## config.mk

```make
export PLATFORM = ihp-sg13g2
export DESIGN_NAME = wb_arbiter_scalar
export DESIGN_NICKNAME = d
export VERILOG_FILES = /design/src/rtl/wb_arbiter_scalar.sv
export SDC_FILE = /design/constraint.sdc
export NUM_CORES = 1
export LEC_CHECK = 0
export BUFFER_PORTS_ARGS = -buffer_cell sg13g2_buf_2
export CELL_PAD_IN_SITES_DETAIL_PLACEMENT = 1
export CELL_PAD_IN_SITES_GLOBAL_PLACEMENT = 1
export CORE_MARGIN = 25
export CORE_UTILIZATION = 40
export CTS_BUF_LIST = sg13g2_buf_8 sg13g2_buf_16
export DETAILED_ROUTE_END_ITERATION = 10
export MAX_ROUTING_LAYER = Metal4
export PLACE_DENSITY = 0.72
export SLEW_MARGIN = 20
export SYNTH_ARGS = -nofsm -noshare
export SYNTH_HDL_FRONTEND = slang
export SYNTH_SLANG_ARGS = --single-unit
```

## constraint.sdc

```tcl
create_clock -name clk -period 2.2 [get_ports clk]
set_input_delay 0.33 -clock clk [delete_from_list [all_inputs] [get_ports clk]]
set_output_delay 0.33 -clock clk [all_outputs]
set_load 0.01 [all_outputs]
```

## src/rtl/wb_arbiter_scalar.sv

```systemverilog
// rtl/wb_arbiter_scalar.sv - writeback arbiter for the scalar register file write port
//
// wb_arbiter_scalar_fifo : small result buffer with a valid/ready stream on each side
//   in_tvalid/in_tready/in_tdata    : push side; transfer when both valid and ready at posedge
//   out_tvalid/out_tready/out_tdata : pop side; out_tdata is the head entry
//
// wb_arbiter_scalar : merges ALU and memory results onto one register-file write port
//   clk, rst                       : clock, asynchronous active-high reset
//   alu_valid/alu_rd/alu_data      : single-cycle ALU result, always accepted
//   ld_issue/ld_issue_rd           : load issued this cycle, marks its rd pending
//   mem_valid/mem_rd/mem_data      : memory result offered
//   mem_ready                      : buffer has room (registered count only)
//   wre/a3/wd3                     : registered register-file write port
//   busy                           : pending-load scoreboard, one bit per register
//   sb_err                         : sticky scoreboard error

module wb_arbiter_scalar_fifo #(
  parameter int W     = 20,
  parameter int DEPTH = 2
) (
  input  logic         clk,
  input  logic         rst,
  input  logic         in_tvalid,
  output logic         in_tready,
  input  logic [W-1:0] in_tdata,
  output logic         out_tvalid,
  input  logic         out_tready,
  output logic [W-1:0] out_tdata
);

  localparam int PTR_W = $clog2(DEPTH);
  localparam int CNT_W = PTR_W + 1;

  logic [PTR_W-1:0] wr_ptr_q, wr_ptr_d;
  logic [PTR_W-1:0] rd_ptr_q, rd_ptr_d;
  logic [CNT_W-1:0] count_q, count_d;
  logic [W-1:0]     mem_q [DEPTH];
  logic [W-1:0]     mem_d [DEPTH];
  logic             push;
  logic             pop;

  // Status comes only from registered count, so ready/valid never depend
  // combinationally on the opposite side of the buffer.
  assign in_tready  = (count_q < CNT_W'(DEPTH));
  assign out_tvalid = (count_q != '0);
  assign out_tdata  = mem_q[rd_ptr_q];

  assign push = in_tvalid && in_tready;
  assign pop  = out_tvalid && out_tready;

  always_comb begin
    mem_d    = mem_q;
    wr_ptr_d = wr_ptr_q;
    rd_ptr_d = rd_ptr_q;
    count_d  = count_q;
    if (push) begin
      mem_d[wr_ptr_q] = in_tdata;
      // DEPTH is a power of two, so the natural pointer overflow is the wrap.
      wr_ptr_d = wr_ptr_q + PTR_W'(1);
    end
    if (pop) begin
      rd_ptr_d = rd_ptr_q + PTR_W'(1);
    end
    case ({push, pop})
      2'b10:   count_d = count_q + CNT_W'(1);
      2'b01:   count_d = count_q - CNT_W'(1);
      default: count_d = count_q;
    endcase
  end

  always_ff @(posedge clk or posedge rst) begin
    if (rst) begin
      wr_ptr_q <= '0;
      rd_ptr_q <= '0;
      count_q  <= '0;
      for (int i = 0; i < DEPTH; i++) begin
        mem_q[i] <= '0;
      end
    end else begin
      wr_ptr_q <= wr_ptr_d;
      rd_ptr_q <= rd_ptr_d;
      count_q  <= count_d;
      mem_q    <= mem_d;
    end
  end

endmodule

module wb_arbiter_scalar #(
  parameter int DATA_W     = 16,
  parameter int ADDR_W     = 4,
  parameter int FIFO_DEPTH = 2
) (
  input  logic                     clk,
  input  logic                     rst,
  input  logic                     alu_valid,
  input  logic [ADDR_W-1:0]        alu_rd,
  input  logic [DATA_W-1:0]        alu_data,
  input  logic                     ld_issue,
  input  logic [ADDR_W-1:0]        ld_issue_rd,
  input  logic                     mem_valid,
  input  logic [ADDR_W-1:0]        mem_rd,
  input  logic [DATA_W-1:0]        mem_data,
  output logic                     mem_ready,
  output logic                     wre,
  output logic [ADDR_W-1:0]        a3,
  output logic [DATA_W-1:0]        wd3,
  output logic [(1<<ADDR_W)-1:0]   busy,
  output logic                     sb_err
);

  localparam int SB_W = 1 << ADDR_W;
  localparam int EW   = ADDR_W + DATA_W;

  logic              wre_q, wre_d;
  logic [ADDR_W-1:0] a3_q, a3_d;
  logic [DATA_W-1:0] wd3_q, wd3_d;
  logic [SB_W-1:0]   busy_q, busy_d;
  logic              sb_err_q, sb_err_d;

  logic              head_valid;
  logic [EW-1:0]     head;
  logic [ADDR_W-1:0] head_rd;
  logic [DATA_W-1:0] head_data;
  logic              pop;
  logic [SB_W-1:0]   set_vec;
  logic [SB_W-1:0]   clr_vec;
  logic              err_reissue;
  logic              err_orphan;

  // The ALU path cannot stall, so the buffer only drains on cycles without
  // an ALU result; that is the whole priority scheme.
  wb_arbiter_scalar_fifo #(
    .W     (EW),
    .DEPTH (FIFO_DEPTH)
  ) u_mem_fifo (
    .clk        (clk),
    .rst        (rst),
    .in_tvalid  (mem_valid),
    .in_tready  (mem_ready),
    .in_tdata   ({mem_rd, mem_data}),
    .out_tvalid (head_valid),
    .out_tready (!alu_valid),
    .out_tdata  (head)
  );

  assign head_rd   = head[EW-1 -: ADDR_W];
  assign head_data = head[DATA_W-1:0];
  assign pop       = head_valid && !alu_valid;

  assign set_vec = ld_issue ? (SB_W'(1) << ld_issue_rd) : '0;
  assign clr_vec = pop      ? (SB_W'(1) << head_rd)     : '0;

  // Re-issuing to a register is fine only when its pending result retires
  // in this same cycle.
  assign err_reissue = ld_issue && busy_q[ld_issue_rd] &&
                       !(pop && (head_rd == ld_issue_rd));
  assign err_orphan  = pop && !busy_q[head_rd];

  always_comb begin
    wre_d = 1'b0;
    a3_d  = a3_q;
    wd3_d = wd3_q;
    if (alu_valid) begin
      wre_d = 1'b1;
      a3_d  = alu_rd;
      wd3_d = alu_data;
    end else if (pop) begin
      wre_d = 1'b1;
      a3_d  = head_rd;
      wd3_d = head_data;
    end
  end

  always_comb begin
    // Set applied after clear so a same-cycle set of the retiring register wins.
    busy_d   = (busy_q & ~clr_vec) | set_vec;
    sb_err_d = sb_err_q | err_reissue | err_orphan;
  end

  always_ff @(posedge clk or posedge rst) begin
    if (rst) begin
      wre_q    <= 1'b0;
      a3_q     <= '0;
      wd3_q    <= '0;
      busy_q   <= '0;
      sb_err_q <= 1'b0;
    end else begin
      wre_q    <= wre_d;
      a3_q     <= a3_d;
      wd3_q    <= wd3_d;
      busy_q   <= busy_d;
      sb_err_q <= sb_err_d;
    end
  end

  assign wre    = wre_q;
  assign a3     = a3_q;
  assign wd3    = wd3_q;
  assign busy   = busy_q;
  assign sb_err = sb_err_q;

endmodule

```

### Yosys cells after proc, flatten, opt, wreduce, memory -nomap -nowiden

Cells that the tools add are included.

* register bits: 82
* word-level logic and storage cells: 64
* output and inout bits: 39

* magnitude comparators: 6
* $add $sub $neg: 4
* multiplexer cells: 19
* eq/ne operators: 3
* shift operators: 2
* bitwise logic cells: 7
* reduce and logical (&&, ||, !) cells: 13

Operator list (number)
* 20-bit two-way mux: 4
* 16-bit two-way mux: 4
* 40-bit bitwise mux: 1
* 1-bit by 4-bit left shift with 16-bit output, first input constant: 2
* 20-bit demux with 1-bit select: 1
* 16-bit bitwise AND: 1
* 16-bit NOT: 1
* 16-bit bitwise OR: 1
* 4-bit by 5-bit < comparator with 1-bit output, second input constant: 2
* 1-bit binary-select mux with 4-bit select: 2
* 4-bit two-way mux: 2
* 1-bit logical AND: 7
* 2-bit nonzero test: 3
* 4-bit equality test: 1
* 2-bit greater-or-equal comparator, second input constant: 2
* 1-bit two-way mux: 4
* 1-bit NOT with 2-bit output: 2
* 2-bit one-hot mux with 2 select lines: 1
* 1-bit logical NOT: 3
* 1-bit adder, second input constant: 2
* 2-bit by 1-bit adder with 2-bit output, second input constant: 1
* 2-bit by 1-bit equality test with 1-bit output, second input constant: 1
* 2-bit equality test, second input constant: 1
* 2-bit by 1-bit < comparator with 1-bit output, second input constant: 1
* 3 further kinds: 4

### Longest topological paths before layout

Gate-level depths: netlist of the first run.

* depth in word-level cells: 10
* mapped depth: 8
* depth with buffers taken out: 6

### By module

From an unflattened synthesis of the first run, not the netlist that was laid out.

* cell total of the unflattened synthesis: 349
* area, all modules: 7312.0 um^2

By module, submodules not included
* wb_arbiter_scalar: sequential area each 1861.6 um^2, area an instance 3793.9 um^2, cells each 221, times used 1
* wb_arbiter_scalar_fifo: sequential area each 2155.5 um^2, area an instance 3518.1 um^2, cells each 128, times used 1

### Worst setup path after synthesis of the first run

No wires, ideal clock.

* path type: in2reg
* start: in ld_issue_rd[0]
* end: reg sb_err_q, in the netlist sb_err
* setup slack: 1063 ps
* setup time: 132 ps
* data required time: 2068 ps
* stages: 7
* arrival time: 1006 ps
* cells stage by stage: buf_4 mux4_1 and2_1 a21oi_1 a21oi_1 nand4_1 nand4_1

* longest elaborated chain between the ends: 6
* elaborated cells on any way between the ends: 9

RTL lines
* start: declaration: line 100 `input logic [ADDR_W-1:0] ld_issue_rd,`
* 1-bit binary-select mux with 4-bit select or 4-bit equality test (tied branches): line 156, 157
* 1-bit two-way mux (not written as such) or 1-bit logical AND (tied branches): line 156, 157
* 1-bit logical AND or 1-bit logical NOT (tied branches): line 156, 157
* 1-bit logical AND (*): line 156 `assign err_reissue = ld_issue && busy_q[ld_issue_rd] &&`
* 1-bit bitwise OR (*) (2 in a row): line 178 `sb_err_d = sb_err_q | err_reissue | err_orphan;`
* via sb_err_d: line 119 `logic sb_err_q, sb_err_d;`
* end signal: assignment: line 193 `sb_err_q <= sb_err_d;`
* end: declaration: line 119

The timed path passes the listed nets; every way through them passes the cells marked *. The select of a mux whose other input is x is not followed.
A chain may end at the register's enable or synchronous reset.

### Final worst setup path of the first run

* start: reg u_mem_fifo.rd_ptr_q
* end: reg busy_q[0], in the netlist busy[0]

* longest elaborated chain between the ends: 9

RTL lines
* start: declaration: line 35 `logic [PTR_W-1:0] rd_ptr_q, rd_ptr_d;`
* start signal: assignment: line 81 `rd_ptr_q <= rd_ptr_d;`
* 1-bit NOT with 2-bit output (not written as such): line 46 `assign out_tdata = mem_q[rd_ptr_q];`
* 20-bit two-way mux (not written as such) (3 in a row): line 46
* 1-bit by 4-bit left shift with 16-bit output: line 152 `assign clr_vec = pop ? (SB_W'(1) << head_rd) : '0;`
* 16-bit two-way mux: line 152
* 16-bit NOT: line 177 `busy_d = (busy_q & ~clr_vec) | set_vec;`
* 16-bit bitwise AND: line 177
* 16-bit bitwise OR: line 177
* via busy_d[0]: line 118 `logic [SB_W-1:0] busy_q, busy_d;`
* end signal: assignment: line 192 `busy_q <= busy_d;`
* end: declaration: line 118

The timed path passes the listed nets, and every way through them passes these cells. The select of a mux whose other input is x is not followed.

==> results of run 1 <==
==> through the flow <==
stage | worst slack, ns | instance area [um2] | std cells | hold slack, ns
floorplan | 0.241 | 7330 | 388 | 0.271
global placement | 0.827 | 8200 | 495 | 0.283
detailed placement | 0.789 | 8200 | 495 | 0.298
CTS | 0.815 | 9020 | 526 | 0.192
global route | 0.708 | 9020 | 526 | 0.194
finish | 0.828 | 9020 | 526 | 0.207
==> report_power, final <==
part	internal (mW)	switching (mW)
clock network	1.11	0.489
logic	0.950	0.981
registers	2.97	0.367
==> worst max-delay path: cells and delay by family, from the launching register on <==
family,cells,cell delay (ns)
multiplexers,1,0.27
flip-flops,1,0.25
buffers and inverters,1,0.22
AND/OR/NAND/NOR,2,0.32
AO/OA/AOI/OAI,2,0.20
==> worst paths after layout <==
check	startpoint	endpoint	slack (ns)	depth (start not counted)
min reg2reg	sb_err	sb_err	0.32	2
max in group asynchronous	rst	busy[11]	1.30	4
max reg2reg	u_mem_fifo.rd_ptr_q	busy[0]	0.83	6
min in group asynchronous	rst	u_mem_fifo.mem_q[11]	0.35	2
max	u_mem_fifo.rd_ptr_q	busy[0]	0.83	6
min	alu_data[5]	wd3[5]	0.21	3
==> metal layers <==
metal   GRT usage (%)  up-vias
Metal5              -        -
Metal4              0        0
Metal3           11.0       24
Metal2           15.9     1499
Metal1              -     1693
==> cells in the mapped netlist, types with 2 or more instances <==
cell	count
nand4_1	3
mux4_1	4
nand2_1	61
inv_1	10
mux2_2	4
a21oi_1	35
o21ai_1	61
xnor2_1	4
and2_1	4
nor3_1	2
dfrbpq_1	82
a22oi_1	8
nand2b_1	8
nand3_1	7
xor2_1	3
buf_2	5
buf_1	13
nor2_1	9
nor2b_1	6
or2_1	3
mux2_1	48
==> state kept, by name (all words and copies together), names as in the netlist <==
name and cells:
a3 4, busy 16, sb_err 1, u_mem_fifo.count_q 2
u_mem_fifo.mem_q 40, u_mem_fifo.rd_ptr_q 1, u_mem_fifo.wr_ptr_q 1, wd3 16
wre 1
==> cell families (layout without fill, tap and decap cells) <==
kind of cell | after synthesis | count (layout) | synth area share [%]
multiplexers | 56 | 56 | 15.0
flip-flops | 82 | 82 | 54.8
AND/OR/NAND/NOR | 108 | 108 | 12.0
buffers and inverters | 31 | 169 | 3.79
XOR/XNOR | 7 | 7 | 1.39
AO/OA/AOI/OAI | 104 | 104 | 13.1
==> cell type report <==
class	count	area share, %
inverters	10	0.603
clock buffers	17	8.30
repair buffers	128	12.0
multi-input cells	275	33.7
clock inverters	14	0.845
flip-flops and latches	82	44.5
==> results.md, run 1 <==
* Status: finished, violations left
* Failing checks: max-fanout violations
* Fill cells at 1179
* # hold bufs at CTS at 0
* Area contributors post-synth: dfrbpq_1, mux2_1, o21ai_1, nand2_1, a21oi_1
* RePlAce Congestion at 0.675
* Metal4 routed WL at 95 um
* Pleak at 564 nW
* Pre-antenna DRT Iters at 4
* PD cells at 760 mW/mm2
* Gr usage total at 9.13%
* Power Total at 6.86 mW
* Die Span X at 185 um
* Fin crit share at 62.4%
* CTS Buffer Depth at 2
* Largest net degree at the start of global routing at 17
* Mean post-synth cell area at 18.9 um2
* Setup TNS at 0 ns
* MaxCap Viol Count at 0
* Starting density of the core at 41.1%
* # DRC at 0
* CTS tree: built
* H-Tree Depth at 4
* Skew-Pair Late Insertion Delay at 0.29 ns
* Global-route wire length before repair at 25400 um
* Worst vdd ir at 0.00482 V
* Crit end category: flip-flop
* Core Area at 0.0178 mm2
* TritonCTS sink count at 82
* Setup Fix Bufs, Post-CTS at 0
* Critical Path Source Type: flip-flop
* Final core utilization at 50.6%
* Top layer in use: Metal4
* Grt total ovfl at 0
* Setup CP Type: reg2reg
* Tapcells at 0
* Post-DR vias/cell at 6.11
* Setup violators final at 0
* Slew Limit Fails at 0
* Syn Nets at 437
* Register area at 0.00402 mm2
* Synth Flop Type: dfrbpq_1
* Post-Synthesis Cell Area at 0.00733 mm2
* Total CTS buffers at 17
* Share of cells above drive strength 1 at 21.1%
* Detailed Route WL at 16500 um
* Critical Path RT at 2.36 ns
* Post-Synthesis Cells at 388
* Ant diodes at 0
* Pins over their fanout limit at 1
* Post-synth top area share at 54.8%
* Via count at 3216
* Buffers added on ports at 87
* CP arrival at 1.54 ns
* Worst-path clk slew at 0.03 ns
* Seq cells post-synth at 82
* Cells along the critical path: buf_1, mux2_1, nor3_2, nand2b_1, o21ai_1, o21ai_1
* Area growth syn-to-layout at 23.0%
* Post-route antenna net violation count at 0
* Metal3 routed WL at 7730 um
* Clock skew at 0.00369 ns
* Chip Height at 185 um
* I/O pin total at 88
* Relative slew margins at 87.7%
* Fmax at 729 MHz
* Initial drt markers at 162
* Initial antenna violation count at 0
* Clk root buf: buf_8
* Multi-input logic area at 0.00304 mm2
* RSZ-0062 raised after global routing: false
* Most common cell after layout, fill and taps aside: buf_2
* CP max FO at 8
* Final Hold Viols at 0
* Metal2 wire length at 8710 um
* Die ar. at 0.0344 mm2
* Commonest non-fill, non-tap cells in the layout: buf_2, dfrbpq_1, nand2_1, o21ai_1, mux2_1
* Routed wire per std cell at 31.4 um
* Yosys warning count at 1
* Max stage delay on crit path at 0.27 ns
* Hold/Removal Path Class: in2reg
* FP Rows at 35
* Critical path's slowest cell: mux2_1
* Final worst path period need at 1.37 ns
* Seq/Total Area, Yosys at 54.8%
* Slew @ Worst Pin at 0.308 ns
* Vias in the first global route at 3569
* Most frequent CP cell: o21ai_1
* Netlist cell types at 29
* CTS resizes at 0
* Final Net Count at 563
* Placed wire-length estimate at 13300 um
* Synth area leader: dfrbpq_1
(Power assumes the default switching activity.)
==> run 2: changes to the inputs <==
ABC_AREA = 1   (was not set)
PLACE_DENSITY = 0.75   (was 0.72)
clock period = 1.3 ns   (was 2.2 ns; I/O delays follow)
==> run 2 against run 1 <==
Against the previous run: the run still ends with max-fanout violations unresolved; cell count up 22%; sequential share of layout area is 1.0 points lower; global-route usage rose by 1.4 points; non-clock buffer count increased by 11; setup slack worse by 0.68 ns; fmax grew 19%; critical path depth is the same; highest routed layer unchanged.
==> results.md, run 2 <==
* Clk root buf: buf_8
* Via count at 3810
* Initial antenna violation count at 0
* Grt total ovfl at 0
* Routed wire per std cell at 29.3 um
* Largest net degree at the start of global routing at 17
* Initial drt markers at 186
* Commonest cells post-synth: nand2_1, o21ai_1, dfrbpq_1
* Slew @ Worst Pin at 0.319 ns
* Critical Path RT at 1.47 ns
* Final core utilization at 51.7%
* Post-Synthesis Cell Area at 0.00736 mm2
* Setup crit end: wd3[10]
* Fin Hold WS at 0.0901 ns
* Share of cells above drive strength 1 at 20.7%
* CTS tree: built
* FP Rows at 35
* Core Area at 0.0178 mm2
* Clock skew at 0.00784 ns
* Post-route antenna net violation count at 0
* I/O pin total at 88
* Global-route wire length before repair at 29200 um
* Post-synth top area share at 54.5%
* Post-synthesis mux area share at 0.246%
* # DRC at 0
* Pins over their fanout limit at 1
* Hold/Removal Path Class: in2reg
* Max FFs per register at 40
* Die ar. at 0.0345 mm2
* Worst-path clk slew at 0.03 ns
* Ant diodes at 0
* PD cells at 1230 mW/mm2
* Post-DR vias/cell at 5.93
* Critical Path Source Type: flip-flop
* R2R depth at 6
* Seq cells post-synth at 82
* Largest family of logic cells by synthesized area: simple AND/OR/NAND/NOR gates
* Starting density of the core at 41.3%
* Syn Nets at 542
* R2R setup slack at 0.15 ns
* Buffers added on ports at 87
* Setup CP Type: reg2reg
* Max stage delay on crit path at 0.25 ns
* CP arrival at 1.32 ns
* Area growth syn-to-layout at 25.4%
* Final worst path period need at 1.15 ns
* Slew Limit Fails at 0
* RSZ-0062 raised after global routing: false
* Final Hold Viols at 0
* Detailed Route WL at 18800 um
* Gr usage total at 10.6%
* Synth Flop Type: dfrbpq_1
* Levels on crit path at 6
* Chip Height at 186 um
* Worst hold path depth at 3
* Cells along the critical path: buf_1, buf_1, nor2_1, nor3_1, a21oi_1, o21ai_1
* Most common cell after layout, fill and taps aside: nand2_1
* Seq/Total Area, Yosys at 54.5%
* Mean post-synth cell area at 14.9 um2
* Setup Fix Bufs, Post-CTS at 0
* CP Launch Point: u_mem_fifo.rd_ptr_q
* Setup violators final at 0
* Area contributors post-synth: dfrbpq_1, nand2_1, o21ai_1, nor2_1, inv_1
* Vias in the first global route at 4255
* Most frequent CP cell: buf_1
* Fin crit share at 88.8%
* Simple-gate share of the synthesized area at 22.9%
* Power Total at 11.4 mW
* H-Tree Depth at 4
* Total CTS buffers at 17
* Status: finished, violations left
* Post-synthesis compound-gate area fraction at 15.4%
* RePlAce Congestion at 0.678
* Post-DP Area at 0.00841 mm2
* Most instantiated library cell after synthesis: nand2_1
* Fmax at 866 MHz
* Cell family with most CP delay: buffers and inverters
* Setup TNS at 0 ns
* Final Instance Area at 0.00923 mm2
* Yosys warning count at 1
* Skew-Pair Late Insertion Delay at 0.30 ns
* Critical path buffers and inverters at 2
* Worst vdd ir at 0.0184 V
* Critical path's slowest cell: dfrbpq_2
* Terminus of the critical flop-to-flop path: wd3[10]
* Pleak at 534 nW
* CTS Buffer Depth at 2
* Tapcells at 0
* Commonest non-fill, non-tap cells in the layout: nand2_1, buf_2, o21ai_1
* Placed wire-length estimate at 14900 um
* Relative slew margins at 87.3%
* Crit end category: flip-flop
* Die Span X at 186 um
* Synth area leader: dfrbpq_1
* Pre-antenna DRT Iters at 4
* Failing checks: max-fanout violations
* TritonCTS sink count at 82
* Final Net Count at 680
* CP max FO at 8
* MaxCap Viol Count at 0
* Top reg by flops: u_mem_fifo.mem_q
* Reg2reg start: u_mem_fifo.rd_ptr_q
* Area share of xor/xnor cells in the synthesized design at 0.986%
* Netlist cell types at 22
* Post-Synthesis Cells at 493
-- run 2: changes by cell type after synthesis, moves of 7 or more --
cell,change
mux2_1,-47
inv_1,+33
nand2_1,+70
a21oi_1,-17
nor2_1,+25
o21ai_1,+33
nand2_2,+7
nor3_1,+10
-- run 2: worst min-delay path, stage by stage --
cell and delay [ns]:
buf_2 0.06, inv_1 0.04, o21ai_1 0.06
-- run 2: area by class of cell --
| class | count | area (um2) |
|---|---|---|
| multi-input cells | 345 | 2910 |
| fillers | 1248 | 8610 |
| clock inverters | 14 | 76.2 |
| flip-flops and latches | 82 | 4020 |
| repair buffers | 139 | 1210 |
| clock buffers | 17 | 749 |
| inverters | 46 | 269 |
-- run 2: cell families after synthesis --
| kind of cell | count (synthesis) |
|---|---|
| buf+inv | 66 |
| mux | 1 |
| compound gates | 122 |
| flops | 82 |
| xor+xnor | 5 |
| simple gates | 217 |
-- run 2: worst min-delay path by stage --
| stage | start | end | slack, ns |
|---|---|---|---|
| floorplan | u_mem_fifo.mem_q[24] | u_mem_fifo.mem_q[24] | 0.27 |
| global placement | u_mem_fifo.mem_q[2] | u_mem_fifo.mem_q[2] | 0.28 |
| detailed placement | u_mem_fifo.mem_q[2] | u_mem_fifo.mem_q[2] | 0.28 |
| CTS | mem_valid | u_mem_fifo.count_q[1] | 0.07 |
| global route | mem_data[8] | u_mem_fifo.mem_q[28] | 0.08 |
| finish | mem_data[8] | u_mem_fifo.mem_q[8] | 0.09 |
-- run 2: repair_timing --
action,in CTS,in global routing
setup endpoints to repair,0,4
hold endpoints to repair,0,0
hold buffers,0,0
gates resized for setup,0,1
-- run 2: per-layer routing --
metal,vias up,wire length (um),GRT usage [%],part of all wire (%)
Metal1,1958,-,-,-
Metal2,1798,9910,19.3,53
Metal3,54,8610,12.0,46
Metal4,0,320,0,1.7
Metal5,-,0,-,0
-- run 2: per-stage QoR --
step / cells / setup slack (ns)
after CTS: 643 / 0.0712
after detailed placement: 612 / 0.0334
after global placement: 612 / 0.0469
after floorplan: 493 / 0.183
after global routing: 643 / 0.0401
final: 643 / 0.145
-- run 2: report_power, final --
part / internal, mW / switching (mW)
Sequential: 5.00 / 0.559
Combinational: 1.19 / 1.90
Clock: 1.87 / 0.880
==> run 3: changes to the inputs <==
CELL_PAD_IN_SITES_DETAIL_PLACEMENT = not set   (was 1)
CELL_PAD_IN_SITES_GLOBAL_PLACEMENT = not set   (was 1)
PLACE_DENSITY = not set   (was 0.75)
PLACE_DENSITY_LB_ADDON = 0.2   (was not set)
clock period = 1.1 ns   (was 1.3 ns; I/O delays follow)
==> run 3 against run 2 <==
Against the previous run: the flow still finishes with violations (max-fanout violations); combinational power grew 21%; wire length shrank 10%; global-route usage down 1.2 points; first-iteration DRC count up 11%; critical path depth is 4 higher; critical path type unchanged; highest routed layer unchanged.
==> results.md, run 3 (same netlist as run 2, synthesis figures left out) <==
* Grt total ovfl at 0
* Fin Hold WS at 0.0659 ns
* H-Tree Depth at 4
* Metal3 routed WL at 8400 um
* CTS tree: built
* Critical Path RT at 1.27 ns
* Total CTS buffers at 17
* Setup TNS at 0 ns
* Gr usage total at 9.35%
* RSZ-0062 raised after global routing: true
* Hold/Removal Path Class: in2reg
* Status: finished, violations left
* MaxCap Viol Count at 0
* Worst-path clk slew at 0.03 ns
* Post-route antenna net violation count at 0
* Final Net Count at 704
* Commonest non-fill, non-tap cells in the layout: nand2_1, buf_2, o21ai_1
* Failing checks: max-fanout violations
* Buffers added on ports at 87
* Tapcells at 0
* Vias in the first global route at 4017
* Area growth syn-to-layout at 28.8%
* Place WS at -0.0430 ns
* Pre-antenna DRT Iters at 5
* Metal4 routed WL at 403 um
* Final Hold Viols at 0
* Via count at 3776
* Die ar. at 0.0345 mm2
* I/O pin total at 88
* CP max FO at 8
* Routed wire per std cell at 25.4 um
* Global-route wire length before repair at 25900 um
* Top reg by flops: u_mem_fifo.mem_q
* Pleak at 582 nW
* DP Cell Count at 624
* Skew-Pair Late Insertion Delay at 0.30 ns
* Setup violators final at 0
* Ant diodes at 0
* Post-DR vias/cell at 5.66
* Final worst path period need at 1.07 ns
* TritonCTS sink count at 82
* CP arrival at 1.24 ns
* Fin cells at 667
* Initial antenna violation count at 0
* Fin crit share at 97.3%
* Power Total at 13.5 mW
* Slew @ Worst Pin at 0.265 ns
* Worst setup margin at 0.0297 ns
* Critical Path Source Type: flip-flop
* Placed wire-length estimate at 13500 um
* CP Launch Point: u_mem_fifo.rd_ptr_q
* Metal2 wire length at 8150 um
* FP Rows at 35
* Clk root buf: buf_8
* Worst vdd ir at 0.0264 V
* CTS Buffer Depth at 2
* # hold bufs at CTS at 0
* # DRC at 0
* Most common cell after layout, fill and taps aside: nand2_1
* Hold path start: mem_data[9]
* Max FFs per register at 40
* RePlAce Congestion at 0.703
* Slew Limit Fails at 0
* Share of cells above drive strength 1 at 22.5%
* Setup CP Type: reg2reg
* R2R setup slack at 0.03 ns
* Die Span X at 186 um
* Relative slew margins at 89.4%
* Largest net degree at the start of global routing at 17
* PD cells at 1420 mW/mm2
* Core Area at 0.0178 mm2
* Clock skew at 0.0185 ns
* Crit end category: flip-flop
* Starting density of the core at 41.3%
* Reg2reg start: u_mem_fifo.rd_ptr_q
* Fmax at 934 MHz
* Detailed Route WL at 16900 um
* Initial drt markers at 207
* Pins over their fanout limit at 1
* Chip Height at 186 um
==> run 3: final cells by class <==
cell class,instances,area (um2)
fillers,1039,8360
clock inverters,14,76.2
multi-input cells,345,2930
clock buffers,17,749
inverters,46,278
flip-flops and latches,82,4020
repair buffers,163,1430
==> run 3: per-layer routing <==
metal | vias to the layer above | GRT usage (%) | share of wire (%)
Metal1 | 2008 | - | -
Metal4 | 0 | 0 | 2.4
Metal2 | 1705 | 15.2 | 48
Metal5 | - | - | 0
Metal3 | 63 | 12.0 | 50
==> run 3: stage by stage <==
stage	cell area, um2	utilization, %
floorplan	7370	-
global placement	8520	47.7
detailed placement	8520	47.7
CTS	9340	52.4
global route	9480	53.1
finish	9480	53.1
==> run 3: worst paths after layout <==
kind / depth (start not counted) / end
max in group asynchronous: 4 / u_mem_fifo.mem_q[7]
worst min-delay path: 3 / u_mem_fifo.mem_q[29]
worst max-delay path: 10 / sb_err
min in group asynchronous: 3 / u_mem_fifo.count_q[1]
worst min register to register: 2 / u_mem_fifo.mem_q[6]
worst max register to register: 10 / sb_err
==> run 3: repair_timing <==
item                       in CTS  in global routing
setup buffers                   0                 12
pin swaps                       0                  5
resized for setup               1                 13
setup endpoints to repair       3                  9
==> run 3: power by group <==
part	total (mW)	switching, mW	internal [mW]
registers	6.56	0.648	5.91
clock network	3.21	1.00	2.21
logic	3.74	2.16	1.57
total	13.5	3.81	9.70
==> run 3: worst max-delay path, stage by stage (launching register included) <==
cell and delay, ns:
dfrbpq_2 0.25, inv_8 0.04, nand2_2 0.04, nand2_2 0.11, nor2_2 0.15, nand2_1 0.07, nor2b_1 0.08, nand2_1 0.04
nand2_2 0.06, a21oi_2 0.06, nand2_1 0.06
